### config.mk
export PLATFORM = asap7
export DESIGN_NAME = alu_result_serializer_flat
export DESIGN_NICKNAME = d
export VERILOG_FILES = /design/src/rtl/alu_pkg.sv /design/src/rtl/alu_result_serializer_if.sv /design/src/rtl/alu_result_pending_buf.sv /design/src/rtl/alu_result_serializer.sv /design/src/flat_wrapper.sv
export SDC_FILE = /design/constraint.sdc
export NUM_CORES = 1
export LEC_CHECK = 0
export BUFFER_PORTS_ARGS = -buffer_cell BUFx2_ASAP7_75t_R
export CAP_MARGIN = 20
export CELL_PAD_IN_SITES_DETAIL_PLACEMENT = 0
export CELL_PAD_IN_SITES_GLOBAL_PLACEMENT = 2
export CORE_UTILIZATION = 40
export CORNER = WC
export CTS_CLUSTER_DIAMETER = 30
export DETAILED_ROUTE_END_ITERATION = 16
export GPL_TIMING_DRIVEN = 0
export HOLD_SLACK_MARGIN = 2.0
export PLACE_DENSITY_LB_ADDON = 0.1
export SETUP_SLACK_MARGIN = 20.0
export SLEW_MARGIN = 30
export SYNTH_ARGS = -nofsm -noshare
export SYNTH_HDL_FRONTEND = slang
export SYNTH_SLANG_ARGS = --single-unit
### constraint.sdc
# times in ps, capacitances in fF
create_clock -name CLK -period 475 [get_ports CLK]
set_input_delay 118.75 -clock CLK [delete_from_list [all_inputs] [get_ports CLK]]
set_output_delay 118.75 -clock CLK [all_outputs]
set_load 2 [all_outputs]
### src/rtl/alu_pkg.sv
// alu_pkg: shared state encoding, default widths and frame-size helpers for the ALU result serializer.
package alu_pkg;
    typedef enum logic {IDLE = 1'b0, SEND = 1'b1} state_t;
    localparam int ALU_OUT_WIDTH  = 16;
    localparam int ALU_DATA_WIDTH = 8;
    function automatic int num_bytes(input int ow, input int dw);
        return ow / dw;
    endfunction
    function automatic int cnt_width(input int nb);
        return (nb > 1) ? $clog2(nb) : 1;
    endfunction
endpackage

### src/rtl/alu_result_serializer_if.sv
// alu_result_serializer_if: ALU result input, TX byte handshake and status flags.
interface alu_result_serializer_if
    import alu_pkg::*;
#(
    parameter int OUT_WIDTH  = ALU_OUT_WIDTH,
    parameter int DATA_WIDTH = ALU_DATA_WIDTH
) ();
    logic [OUT_WIDTH-1:0]  ALU_OUT;
    logic                  OUT_VALID;
    logic [DATA_WIDTH-1:0] TX_DATA;
    logic                  TX_VALID;
    logic                  TX_READY;
    logic                  BUSY;
    logic                  OVERFLOW;
    modport master (output ALU_OUT, OUT_VALID, TX_READY, input TX_DATA, TX_VALID, BUSY, OVERFLOW);
    modport slave  (input ALU_OUT, OUT_VALID, TX_READY, output TX_DATA, TX_VALID, BUSY, OVERFLOW);
endinterface

### src/rtl/alu_result_pending_buf.sv
// alu_result_pending_buf: one-entry holding register; a write in the same cycle as a clear keeps it full.
module alu_result_pending_buf
    import alu_pkg::*;
#(
    parameter int WIDTH = ALU_OUT_WIDTH
) (
    input  logic             CLK,
    input  logic             RST,
    input  logic             wr,
    input  logic [WIDTH-1:0] wr_data,
    input  logic             rd,
    output logic             valid,
    output logic [WIDTH-1:0] data
);
    always_ff @(posedge CLK or negedge RST) begin
        if (!RST) begin
            valid <= 1'b0;
            data  <= '0;
        end else begin
            valid <= wr | (valid & ~rd);
            if (wr) data <= wr_data;
        end
    end
endmodule

### src/rtl/alu_result_serializer.sv
// alu_result_serializer: splits each ALU result into LSB-first bytes over a valid/ready link,
// with a one-entry pending buffer and a drop flag for results that cannot be held.
module alu_result_serializer
    import alu_pkg::*;
#(
    parameter int OUT_WIDTH  = ALU_OUT_WIDTH,
    parameter int DATA_WIDTH = ALU_DATA_WIDTH
) (
    input logic                   CLK,
    input logic                   RST,
    alu_result_serializer_if.slave bus
);
    localparam int NUM_BYTES = num_bytes(OUT_WIDTH, DATA_WIDTH);
    localparam int CW        = cnt_width(NUM_BYTES);
    state_t               state_q, state_n;
    logic [OUT_WIDTH-1:0] shift_q, shift_n;
    logic [CW-1:0]        cnt_q, cnt_n;
    logic                 busy_q, ovf_q, ovf_n;
    logic                 pend_wr, pend_rd, pend_valid;
    logic [OUT_WIDTH-1:0] pend_data;
    logic                 hs, last;
    alu_result_pending_buf #(.WIDTH(OUT_WIDTH)) u_pend (
        .CLK     (CLK),
        .RST     (RST),
        .wr      (pend_wr),
        .wr_data (bus.ALU_OUT),
        .rd      (pend_rd),
        .valid   (pend_valid),
        .data    (pend_data)
    );
    assign hs   = (state_q == SEND) & bus.TX_READY;
    assign last = hs & (cnt_q == CW'(NUM_BYTES - 1));
    always_comb begin
        state_n = state_q;
        shift_n = shift_q;
        cnt_n   = cnt_q;
        pend_wr = 1'b0;
        pend_rd = 1'b0;
        ovf_n   = 1'b0;
        if (state_q == IDLE) begin
            if (bus.OUT_VALID) begin
                shift_n = bus.ALU_OUT;
                cnt_n   = '0;
                state_n = SEND;
            end
        end else if (last) begin
            // Frame boundary: pending takes priority, a fresh result refills pending.
            if (pend_valid) begin
                shift_n = pend_data;
                cnt_n   = '0;
                pend_rd = 1'b1;
                pend_wr = bus.OUT_VALID;
            end else if (bus.OUT_VALID) begin
                shift_n = bus.ALU_OUT;
                cnt_n   = '0;
            end else begin
                state_n = IDLE;
            end
        end else begin
            if (hs) begin
                shift_n = shift_q >> DATA_WIDTH;
                cnt_n   = cnt_q + 1'b1;
            end
            pend_wr = bus.OUT_VALID & ~pend_valid;
            ovf_n   = bus.OUT_VALID & pend_valid;
        end
    end
    always_ff @(posedge CLK or negedge RST) begin
        if (!RST) begin
            state_q <= IDLE;
            shift_q <= '0;
            cnt_q   <= '0;
            busy_q  <= 1'b0;
            ovf_q   <= 1'b0;
        end else begin
            state_q <= state_n;
            shift_q <= shift_n;
            cnt_q   <= cnt_n;
            busy_q  <= (state_n == SEND) | pend_wr | (pend_valid & ~pend_rd);
            ovf_q   <= ovf_n;
        end
    end
    assign bus.TX_DATA  = shift_q[DATA_WIDTH-1:0];
    assign bus.TX_VALID = (state_q == SEND);
    assign bus.BUSY     = busy_q;
    assign bus.OVERFLOW = ovf_q;
endmodule

### src/flat_wrapper.sv
// flat-port wrapper written by rule: the top's interface ports become plain ports
module alu_result_serializer_flat import alu_pkg::*;
#(
    parameter int OUT_WIDTH  = ALU_OUT_WIDTH,
    parameter int DATA_WIDTH = ALU_DATA_WIDTH
)
  (CLK, RST, bus_ALU_OUT, bus_OUT_VALID, bus_TX_READY, bus_TX_DATA, bus_TX_VALID, bus_BUSY, bus_OVERFLOW);
  alu_result_serializer_if #(.OUT_WIDTH(OUT_WIDTH), .DATA_WIDTH(DATA_WIDTH)) bus_i ();
  input logic CLK;
  input logic RST;
  input wire logic [$bits(bus_i.ALU_OUT)-1:0] bus_ALU_OUT;
  input wire logic [$bits(bus_i.OUT_VALID)-1:0] bus_OUT_VALID;
  input wire logic [$bits(bus_i.TX_READY)-1:0] bus_TX_READY;
  output wire logic [$bits(bus_i.TX_DATA)-1:0] bus_TX_DATA;
  output wire logic [$bits(bus_i.TX_VALID)-1:0] bus_TX_VALID;
  output wire logic [$bits(bus_i.BUSY)-1:0] bus_BUSY;
  output wire logic [$bits(bus_i.OVERFLOW)-1:0] bus_OVERFLOW;
  assign bus_i.ALU_OUT = bus_ALU_OUT;
  assign bus_i.OUT_VALID = bus_OUT_VALID;
  assign bus_i.TX_READY = bus_TX_READY;
  assign bus_TX_DATA = bus_i.TX_DATA;
  assign bus_TX_VALID = bus_i.TX_VALID;
  assign bus_BUSY = bus_i.BUSY;
  assign bus_OVERFLOW = bus_i.OVERFLOW;
  alu_result_serializer #(.OUT_WIDTH(OUT_WIDTH), .DATA_WIDTH(DATA_WIDTH)) u_core (.CLK(CLK), .RST(RST), .bus(bus_i));
endmodule
==> flow_metrics.tcl, run 1 <==
set metrics [dict create \
    switching_power_w 0.000118 \
    dp_hpwl_um 400 \
    ys_seq_area_share_pct 48.8 \
    crit_type "flip-flop to flip-flop" \
    wire_per_inst_um 1.83 \
    finalSetupViolCount 0 \
    gp_congestion 0.510 \
    track_usage_pct 6.57 \
    relSlewSlack_pct 45.8 \
    n_antenna_cell 0 \
    dieArea_um2 110 \
    setup_tns_ps 0 \
    syn_area_per_cell_um2 0.166 \
    num_io_pins 31 \
    power_frac_seq_pct 37.4 \
    cp-start-kind "flip-flop" \
    rsz0062_at_grt "false" \
    area_delta_synth_final_pct 22.4 \
    fin_skew_ps 7.64 \
    outcome "finished clean" \
    drv_slew 0 \
    m2_usage_pct 14.5 \
    power.share.clock_pct 13.4 \
    grt_max_degree 38 \
    placedInstanceArea_um2 34.3 \
    top_usage_layer "M2" \
    cts_buffer_depth 2 \
    swShare_pct 33.6 \
    min_path_type "input port to asynchronous set/reset pin" \
    rrSetupSlack_ps 65 \
    portBuffers 30 \
    drtAntennaViolNets 0 \
    routed_wl_um 566 \
    intPower_w 0.000233 \
    cts.clk_slew.worst_paths_ps 55 \
    grt_overflow_total 0 \
    maxCapViolCount 0 \
    htree_num_levels 2 \
    tightest_slew_ps 174 \
    required_ps 526 \
    dr.first_iter.drc_count 32 \
    die_w_um 10.5 \
    p_per_area_nw_per_um2 9990 \
    firstDrtPassIters 3 \
    core_um2 70.5 \
    placed_cells 301 \
    comb_power_share_pct 49.1 \
    vias 1899 \
    finalCritPeriodShare_pct 86.4 \
    cts_setup_buffers 0 \
    netlist_area_um2 28.7 \
    grtUsagem4_pct 2.39 \
    die_h_um 10.5 \
    critPathCaptureType "flip-flop" \
    hold_violations 0 \
    p_leak_nw 301 \
    grt_pass1_vias 1762 \
    yosysWarnings 1 \
    cts_root_buf "BUFx2" \
    clkLatencyLatePin_ps 77 \
    synth_cells 173 \
    num-nets-final 266 \
    ys_types 23 \
    final_common_cell "BUFx2" \
    numCtsBuffers 5 \
    fmax_mhz 2440 \
    cts-resized-gates 0 \
    rows 31 \
    cts_sinks 37 \
    vias_per_cell 6.15 \
    crit_fanout 10 \
    drc 0 \
    cts_tree "done" \
    finish.utilization_pct 49.9 \
    drive_gt1_share_pct 46.2 \
    synth-seq-cells 37 \
    postCtsHoldBufs 0 \
    max-vdd-ir-drop_mv 2.46 \
    most-common-layout-cells "BUFx2, INVx1, DFFASRHQNx1, TIEHIx1, OA21x2" \
    grt_pass1_wl_um 886 \
    period_minus_slack_ps 410 \
    use_m3_pct 13.2 \
    critPathArrivalTime_ps 462 \
    floorplan.initialDensity_pct 40.8 \
    finalNonFillerCells 309 \
    design_area_um2 35.2 \
]
==> power by group through the flow <==
| stage | logic (W) | registers, W | clock network (W) |
|---|---|---|---|
| 2_1_floorplan | 0.000143 | 0.000132 | 0 |
| 5_1_grt | 0.000181 | 0.000133 | 0.0000502 |
| 4_1_cts | 0.000174 | 0.000132 | 0.0000481 |
| 3_3_place_gp | 0.000173 | 0.000134 | 0 |
| 3_5_place_dp | 0.000173 | 0.000134 | 0 |
| 6_report | 0.000173 | 0.000132 | 0.0000472 |
==> worst max-delay path, cell delays in order, from the launching register on <==
cell	delay, ps
DFFASRHQNx1	119
INVx1	58
AND3x1	57
OA21x2	53
BUFx3	51
AO222x2	46
==> cells in the mapped netlist <==
| cell type | n | share of area [%] |
|---|---|---|
| OAI21x1 | 4 | 1.6 |
| BUFx3 | 5 | 1.5 |
| AND3x1 | 1 | 0.30 |
| AO22x1 | 6 | 2.7 |
| OA211x2 | 1 | 0.41 |
| OR3x1 | 4 | 1.2 |
| BUFx6f | 2 | 1.0 |
| BUFx4f | 1 | 0.41 |
| DFFASRHQNx1 | 37 | 49 |
| AND2x2 | 3 | 0.91 |
| BUFx2 | 9 | 2.3 |
| OA21x2 | 18 | 6.4 |
| OR2x2 | 1 | 0.30 |
| AO21x1 | 3 | 0.91 |
| AO22x2 | 1 | 0.51 |
| TIEHIx1 | 1 | 0.15 |
| INVx1 | 39 | 5.9 |
| AO211x2 | 16 | 13 |
| AOI21x1 | 1 | 0.41 |
| AO222x2 | 16 | 9.7 |
| AOI22x1 | 1 | 0.51 |
| INVx2 | 2 | 0.41 |
| NAND2x2 | 1 | 0.51 |
==> per-layer routing <==
layer	up-vias	wire length [um]
M5	0	20
M4	19	32
M2	1098	236
M1	713	-
M6	0	0
M3	69	277
M7	-	0
==> per-stage QoR <==
step           hold WS (ps)  total power (W)  worst slack (ps)
5_1_grt                50.0         0.000365              49.0
4_1_cts                57.3         0.000354              62.0
3_3_place_gp            103         0.000306              44.4
2_1_floorplan          90.5         0.000275               104
3_5_place_dp            103         0.000307              44.4
6_report               54.1         0.000351              64.6
==> layout make-up <==
| type | instances | area (um2) |
|---|---|---|
| Clock buffer | 8 | 0.846 |
| Inverter | 41 | 1.82 |
| Sequential cell | 37 | 14.0 |
| Tie cell | 37 | 1.62 |
| Fill cell | 412 | 35.3 |
| Multi-Input combinational cell | 77 | 11.3 |
| Tap cell | 62 | 1.81 |
| Buffer | 17 | 1.50 |
| Timing Repair Buffer | 30 | 2.20 |
==> kinds of logic after synthesis <==
| group | share of synthesized area [%] |
|---|---|
| other | 0.152 |
| AOI/OAI and AO/OA | 36.2 |
| DFF | 48.8 |
| and+or+nand+nor | 3.25 |
| buffers and inverters | 11.6 |
==> sequential cells by signal, indices dropped and copies added (netlist names) <==
signal / cells
u_core.bus.BUSY: 1
u_core.bus.TX_VALID: 1
u_core.shift_q: 16
u_core.u_pend.data: 16
u_core.cnt_q: 1
u_core.bus.OVERFLOW: 1
u_core.u_pend.valid: 1
==> worst paths after layout <==
kind / startpoint / endpoint / depth (start not counted)
setup / recovery: u_core.cnt_q / u_core.shift_q[7] / 5
hold / removal: RST / u_core.shift_q[8] / 1
setup reg to reg: u_core.cnt_q / u_core.shift_q[7] / 5
hold reg to reg: u_core.bus.TX_VALID / u_core.bus.TX_VALID / 1
max in group asynchronous: RST / u_core.u_pend.valid / 1
min in group CLK: bus_ALU_OUT[8] / u_core.shift_q[8] / 2
Power figures use the tool's default switching activity.
==> run 2, diff against run 1 <==
--- a/config.mk
+++ b/config.mk
@@ -5,6 +5,7 @@
 export SDC_FILE = /design/constraint.sdc
 export NUM_CORES = 1
 export LEC_CHECK = 0
+export ABC_AREA = 1
 export BUFFER_PORTS_ARGS = -buffer_cell BUFx2_ASAP7_75t_R
 export CAP_MARGIN = 20
 export CELL_PAD_IN_SITES_DETAIL_PLACEMENT = 0
==> constraint.sdc (replaced) <==
# times in ps, capacitances in fF
create_clock -name CLK -period 462 [get_ports CLK]
set_input_delay 115.5 -clock CLK [delete_from_list [all_inputs] [get_ports CLK]]
set_output_delay 115.5 -clock CLK [all_outputs]
set_load 2 [all_outputs]
==> flow_metrics.tcl, run 2 <==
set metrics [dict create \
    grt_overflow_total 0 \
    min_path_type "input port to asynchronous set/reset pin" \
    cts_sinks 37 \
    n_antenna_cell 0 \
    relSlewSlack_pct 42.9 \
    slowest_stage "DFFASRHQNx1" \
    yosys.area.top_type "DFFASRHQNx1" \
    synth.most_common_cell "DFFASRHQNx1" \
    vias 2389 \
    numCtsBuffers 5 \
    rsz0062_at_grt "false" \
    ys_seq_area_share_pct 37.0 \
    ys.flop_type "DFFASRHQNx1" \
    ys_types 23 \
    hold_violations 0 \
    cts_buffer_depth 2 \
    grt_pass1_wl_um 1210 \
    fmax_mhz 2370 \
    critPathCaptureType "flip-flop" \
    yosysWarnings 1 \
    synth_cells 260 \
    crit_fanout 10 \
    cp_common_cell "OAI21x1" \
    placedInstanceArea_um2 43.6 \
    postCtsHoldBufs 0 \
    grt_pass1_vias 2357 \
    critPathArrivalTime_ps 474 \
    async_reset_ff_share_pct 100 \
    dieArea_um2 138 \
    grt_max_degree 38 \
    area_delta_synth_final_pct 17.6 \
    tightest_slew_ps 183 \
    final_common_cell "BUFx2" \
    cp-start-kind "flip-flop" \
    rows 35 \
    synth-seq-cells 37 \
    max-vdd-ir-drop_mv 2.45 \
    vias_per_cell 5.93 \
    required_ps 514 \
    cts.clk_slew.worst_paths_ps 51 \
    design_area_um2 44.5 \
    ys_top_cells_by_area "DFFASRHQNx1, AOI21x1, OAI21x1" \
    fillers 522 \
    finalSetupViolCount 0 \
    period_minus_slack_ps 422 \
    routed_wl_um 743 \
    p_leak_nw 385 \
    maxCapViolCount 0 \
    dr.first_iter.drc_count 27 \
    synth_top_area_share_pct 37.0 \
    drc 0 \
    cts_setup_buffers 0 \
    drtAntennaViolNets 0 \
    fin_skew_ps 6.48 \
    reg_top3 "u_core.shift_q: 16 flops, u_core.u_pend.data: 16 flops" \
    portBuffers 29 \
    gp_congestion 0.522 \
    firstDrtPassIters 2 \
    htree_num_levels 2 \
    num-nets-final 352 \
    cts_root_buf "BUFx2" \
    drv_slew 0 \
    clkLatencyLatePin_ps 77 \
    crit_type "flip-flop to flip-flop" \
    critPathMaxStageDelay_ps 145 \
    path_cells "NOR3x1 > OAI21x1 > BUFx6f > OAI21x1 > NAND2x2" \
    floorplan.initialDensity_pct 41.5 \
    finalCritPeriodShare_pct 91.4 \
    p_per_area_nw_per_um2 9330 \
    outcome "finished clean" \
    finish.utilization_pct 48.7 \
    ys_top_cells_by_count "DFFASRHQNx1, AOI21x1, OAI21x1" \
    die_h_um 11.7 \
    netlist_area_um2 37.9 \
    cts-resized-gates 0 \
    cts_tree "done" \
    drive_gt1_share_pct 30.6 \
    track_usage_pct 7.07 \
    dp_hpwl_um 533 \
    wire_per_inst_um 1.84 \
    core_um2 91.3 \
    die_w_um 11.7 \
    setup_tns_ps 0 \
    most-common-layout-cells "BUFx2, DFFASRHQNx1, TIEHIx1" \
    syn_area_per_cell_um2 0.146 \
    num_io_pins 31 \
]
run 2: worst paths after layout:
| kind | start | endpoint | slack (ps) | cells past startpoint |
|---|---|---|---|---|
| hold / removal | RST | u_core.shift_q[13] | 54 | 1 |
| setup / recovery | u_core.bus.TX_VALID | u_core.u_pend.data[13] | 40 | 5 |
| max in group asynchronous | RST | u_core.u_pend.data[0] | 354 | 1 |
| hold reg to reg | u_core.u_pend.data[10] | u_core.u_pend.data[10] | 99 | 3 |
| min in group CLK | bus_ALU_OUT[8] | u_core.u_pend.data[8] | 65 | 3 |
| setup reg to reg | u_core.bus.TX_VALID | u_core.u_pend.data[13] | 40 | 5 |
run 2: cell families (layout without fill, tap and decap cells):
group | count (synthesis) | in the layout | synth area share (%)
AOI/OAI and AO/OA | 78 | 78 | 23.6
buffers and inverters | 54 | 91 | 9.86
DFF | 37 | 37 | 37.0
other | 1 | 37 | 0.116
and+or+nand+nor | 90 | 90 | 29.3
run 2: area by class of cell:
cell class                      count  area (um2)  area share, %
Sequential cell                    37        14.0           31.5
Tie cell                           37        1.62           3.63
Buffer                             22        2.23           5.01
Multi-Input combinational cell    168        20.1           45.1
Timing Repair Buffer               29        2.13           4.78
Tap cell                           70        2.04           4.58
Inverter                           32        1.50           3.37
Clock buffer                        8       0.919           2.06
run 2: routing by layer:
metal	share of wire, %	global-route usage [%]	wire length (um)
M2	41	16.0	305
M3	51	14.8	376
M4	5.2	1.79	39
M5	2.8	1.70	21
M6	0	0	0
M7	0	0	0
run 2: where the power goes:
group	switching (W)	internal, W	total, W
Clock	0.0000242	0.0000271	0.0000513
Sequential	0.0000214	0.000116	0.000138
Combinational	0.000136	0.0000897	0.000226
run 2: worst max-delay path, delay by kind of cell (launching register included):
kind            cells  cell delay [ps]
flops               1              145
buf+inv             1               62
simple gates        2               83
compound gates      2              102
run 2: through the flow:
stage	instances	setup WS, ps	power [W]	hold slack [ps]
detailed placement	395	39.4	0.000369	100
global route	403	27.4	0.000434	50.5
global placement	395	39.9	0.000367	99.3
floorplan	296	86.0	0.000331	87.3
finish	403	39.6	0.000416	53.6
CTS	403	42.4	0.000420	53.3
==> run 3, diff against run 2 <==
==> constraint.sdc (replaced) <==
# times in ps, capacitances in fF
create_clock -name CLK -period 462 [get_ports CLK]
set_input_delay 0 -clock CLK [delete_from_list [all_inputs] [get_ports CLK]]
set_output_delay 0 -clock CLK [all_outputs]
set_load 2 [all_outputs]
==> flow_metrics.tcl, run 3 (same netlist as run 2, synthesis figures left out) <==
set metrics [dict create \
    period_minus_slack_ps 430 \
    max-vdd-ir-drop_mv 2.47 \
    vias 2646 \
    power.share.clock_pct 11.9 \
    most-common-layout-cells "BUFx2, DFFASRHQNx1, TIEHIx1" \
    p_leak_nw 454 \
    dr.first_iter.drc_count 30 \
    fmax_mhz 2320 \
    n_antenna_cell 0 \
    relSlewSlack_pct 43.7 \
    switching_power_w 0.000186 \
    crit_type "flip-flop to flip-flop" \
    cts_buffer_depth 2 \
    num-nets-final 419 \
    drc 0 \
    drtAntennaViolNets 0 \
    cts_setup_buffers 0 \
    intPower_w 0.000245 \
    swShare_pct 43.1 \
    cts_tree "done" \
    numCtsBuffers 5 \
    setup_tns_ps 0 \
    firstDrtPassIters 4 \
    die_h_um 11.7 \
    num_io_pins 31 \
    wire_per_inst_um 1.67 \
    min_path_type "input port to flip-flop" \
    final_common_cell "BUFx2" \
    drive_gt1_share_pct 42.3 \
    dp_hpwl_um 533 \
    fin_skew_ps 6.55 \
    cp-start-kind "flip-flop" \
    gp_congestion 0.522 \
    required_ps 514 \
    critPathArrivalTime_ps 482 \
    finalSetupViolCount 0 \
    die_w_um 11.7 \
    fillers 532 \
    cts_sinks 37 \
    htree_num_levels 2 \
    rsz0062_at_grt "false" \
    vias_per_cell 5.63 \
    portBuffers 29 \
    power_frac_seq_pct 32.0 \
    tightest_slew_ps 180 \
    crit_fanout 10 \
    grt_max_degree 38 \
    regArea_um2 14.0 \
    finalCritPeriodShare_pct 93.1 \
    critPathCaptureType "flip-flop" \
    grt_pass1_wl_um 1300 \
    multiInputGateArea_um2 20.1 \
    track_usage_pct 7.52 \
    floorplan.initialDensity_pct 41.5 \
    grt_overflow_total 0 \
    area_delta_synth_final_pct 30.7 \
    p_per_area_nw_per_um2 8710 \
    hold_violations 0 \
    dieArea_um2 138 \
    comb_power_share_pct 56.1 \
    core_um2 91.3 \
    drv_slew 0 \
    outcome "finished clean" \
    cts_root_buf "BUFx2" \
    cts.clk_slew.worst_paths_ps 52 \
    routed_wl_um 785 \
    clkLatencyLatePin_ps 77 \
    maxCapViolCount 0 \
    reg_top3 "u_core.shift_q: 16 flops, u_core.u_pend.data: 16 flops" \
    grt_pass1_vias 2652 \
    holdWs_ps 5.38 \
    rows 35 \
]
-- run 3: changes by cell type in the layout (fill, tap and decap cells not counted) --
cell    before  now
BUFx6f       2    3
BUFx2       46  112
-- run 3: per-stage QoR --
stage / power [W] / instance area (um2) / std cells / utilization, % / setup slack (ps)
2_1_floorplan: 0.000331 / 39.4 / 296 / - / 86.0
3_3_place_gp: 0.000367 / 43.6 / 395 / 47.7 / 48.9
3_5_place_dp: 0.000369 / 43.6 / 395 / 47.7 / 50.1
4_1_cts: 0.000434 / 49.5 / 470 / 54.2 / 34.7
5_1_grt: 0.000451 / 49.5 / 470 / 54.2 / 20.7
6_report: 0.000431 / 49.5 / 470 / 54.2 / 31.9
-- run 3: final cells by class --
| type | instances | area share [%] |
|---|---|---|
| buffer | 22 | 4.51 |
| clock buffer | 8 | 1.86 |
| inverter | 32 | 3.03 |
| multi-input combinational | 168 | 40.5 |
| sequential | 37 | 28.3 |
| tap | 70 | 4.12 |
| tie | 37 | 3.27 |
| timing repair buffer | 96 | 14.3 |
-- run 3: power groups by stage --
stage                     combinational, W  sequential (W)   clock, W
final                             0.000242        0.000138  0.0000514
after floorplan                   0.000193        0.000138          0
after detailed placement          0.000229        0.000141          0
after CTS                         0.000244        0.000138  0.0000528
after global placement            0.000227        0.000140          0
after global routing              0.000256        0.000140  0.0000549
-- run 3: per-layer routing --
metal | routed length, um | vias up | track usage [%] | part of all wire (%)
M7 | 0 | - | 0 | 0
M6 | 0 | 0 | 0 | 0
M5 | 19 | 0 | 1.58 | 2.4
M4 | 42 | 19 | 1.70 | 5.4
M3 | 399 | 82 | 16.1 | 51
M2 | 324 | 1490 | 17.0 | 41
M1 | - | 1055 | - | -
-- run 3: worst max-delay path, cell delays in order, from the launching register on --
cell and delay (ps):
DFFASRHQNx1 139, INVx4 53, AO31x2 64, BUFx3 63, OAI21x1 26, NAND2x1 26, BUFx2 29
-- run 3: repair_timing --
action / 4_1_cts / 5_1_grt
hold endpoints to repair: 74 / 0
setup endpoints to repair: 0 / 0
hold buffers: 67 / 0
-- run 3: path summary, 6_finish.rpt --
kind / startpoint / end / slack (ps) / depth (start not counted)
min in group asynchronous: RST / u_core.u_pend.data[4] / 26 / 6
setup / recovery: u_core.cnt_q / u_core.u_pend.data[10] / 32 / 6
hold reg to reg: u_core.u_pend.data[11] / u_core.u_pend.data[11] / 100 / 3
max in group asynchronous: RST / u_core.u_pend.data[0] / 388 / 6
hold / removal: bus_ALU_OUT[15] / u_core.shift_q[15] / 5 / 6
setup reg to reg: u_core.cnt_q / u_core.u_pend.data[10] / 32 / 6
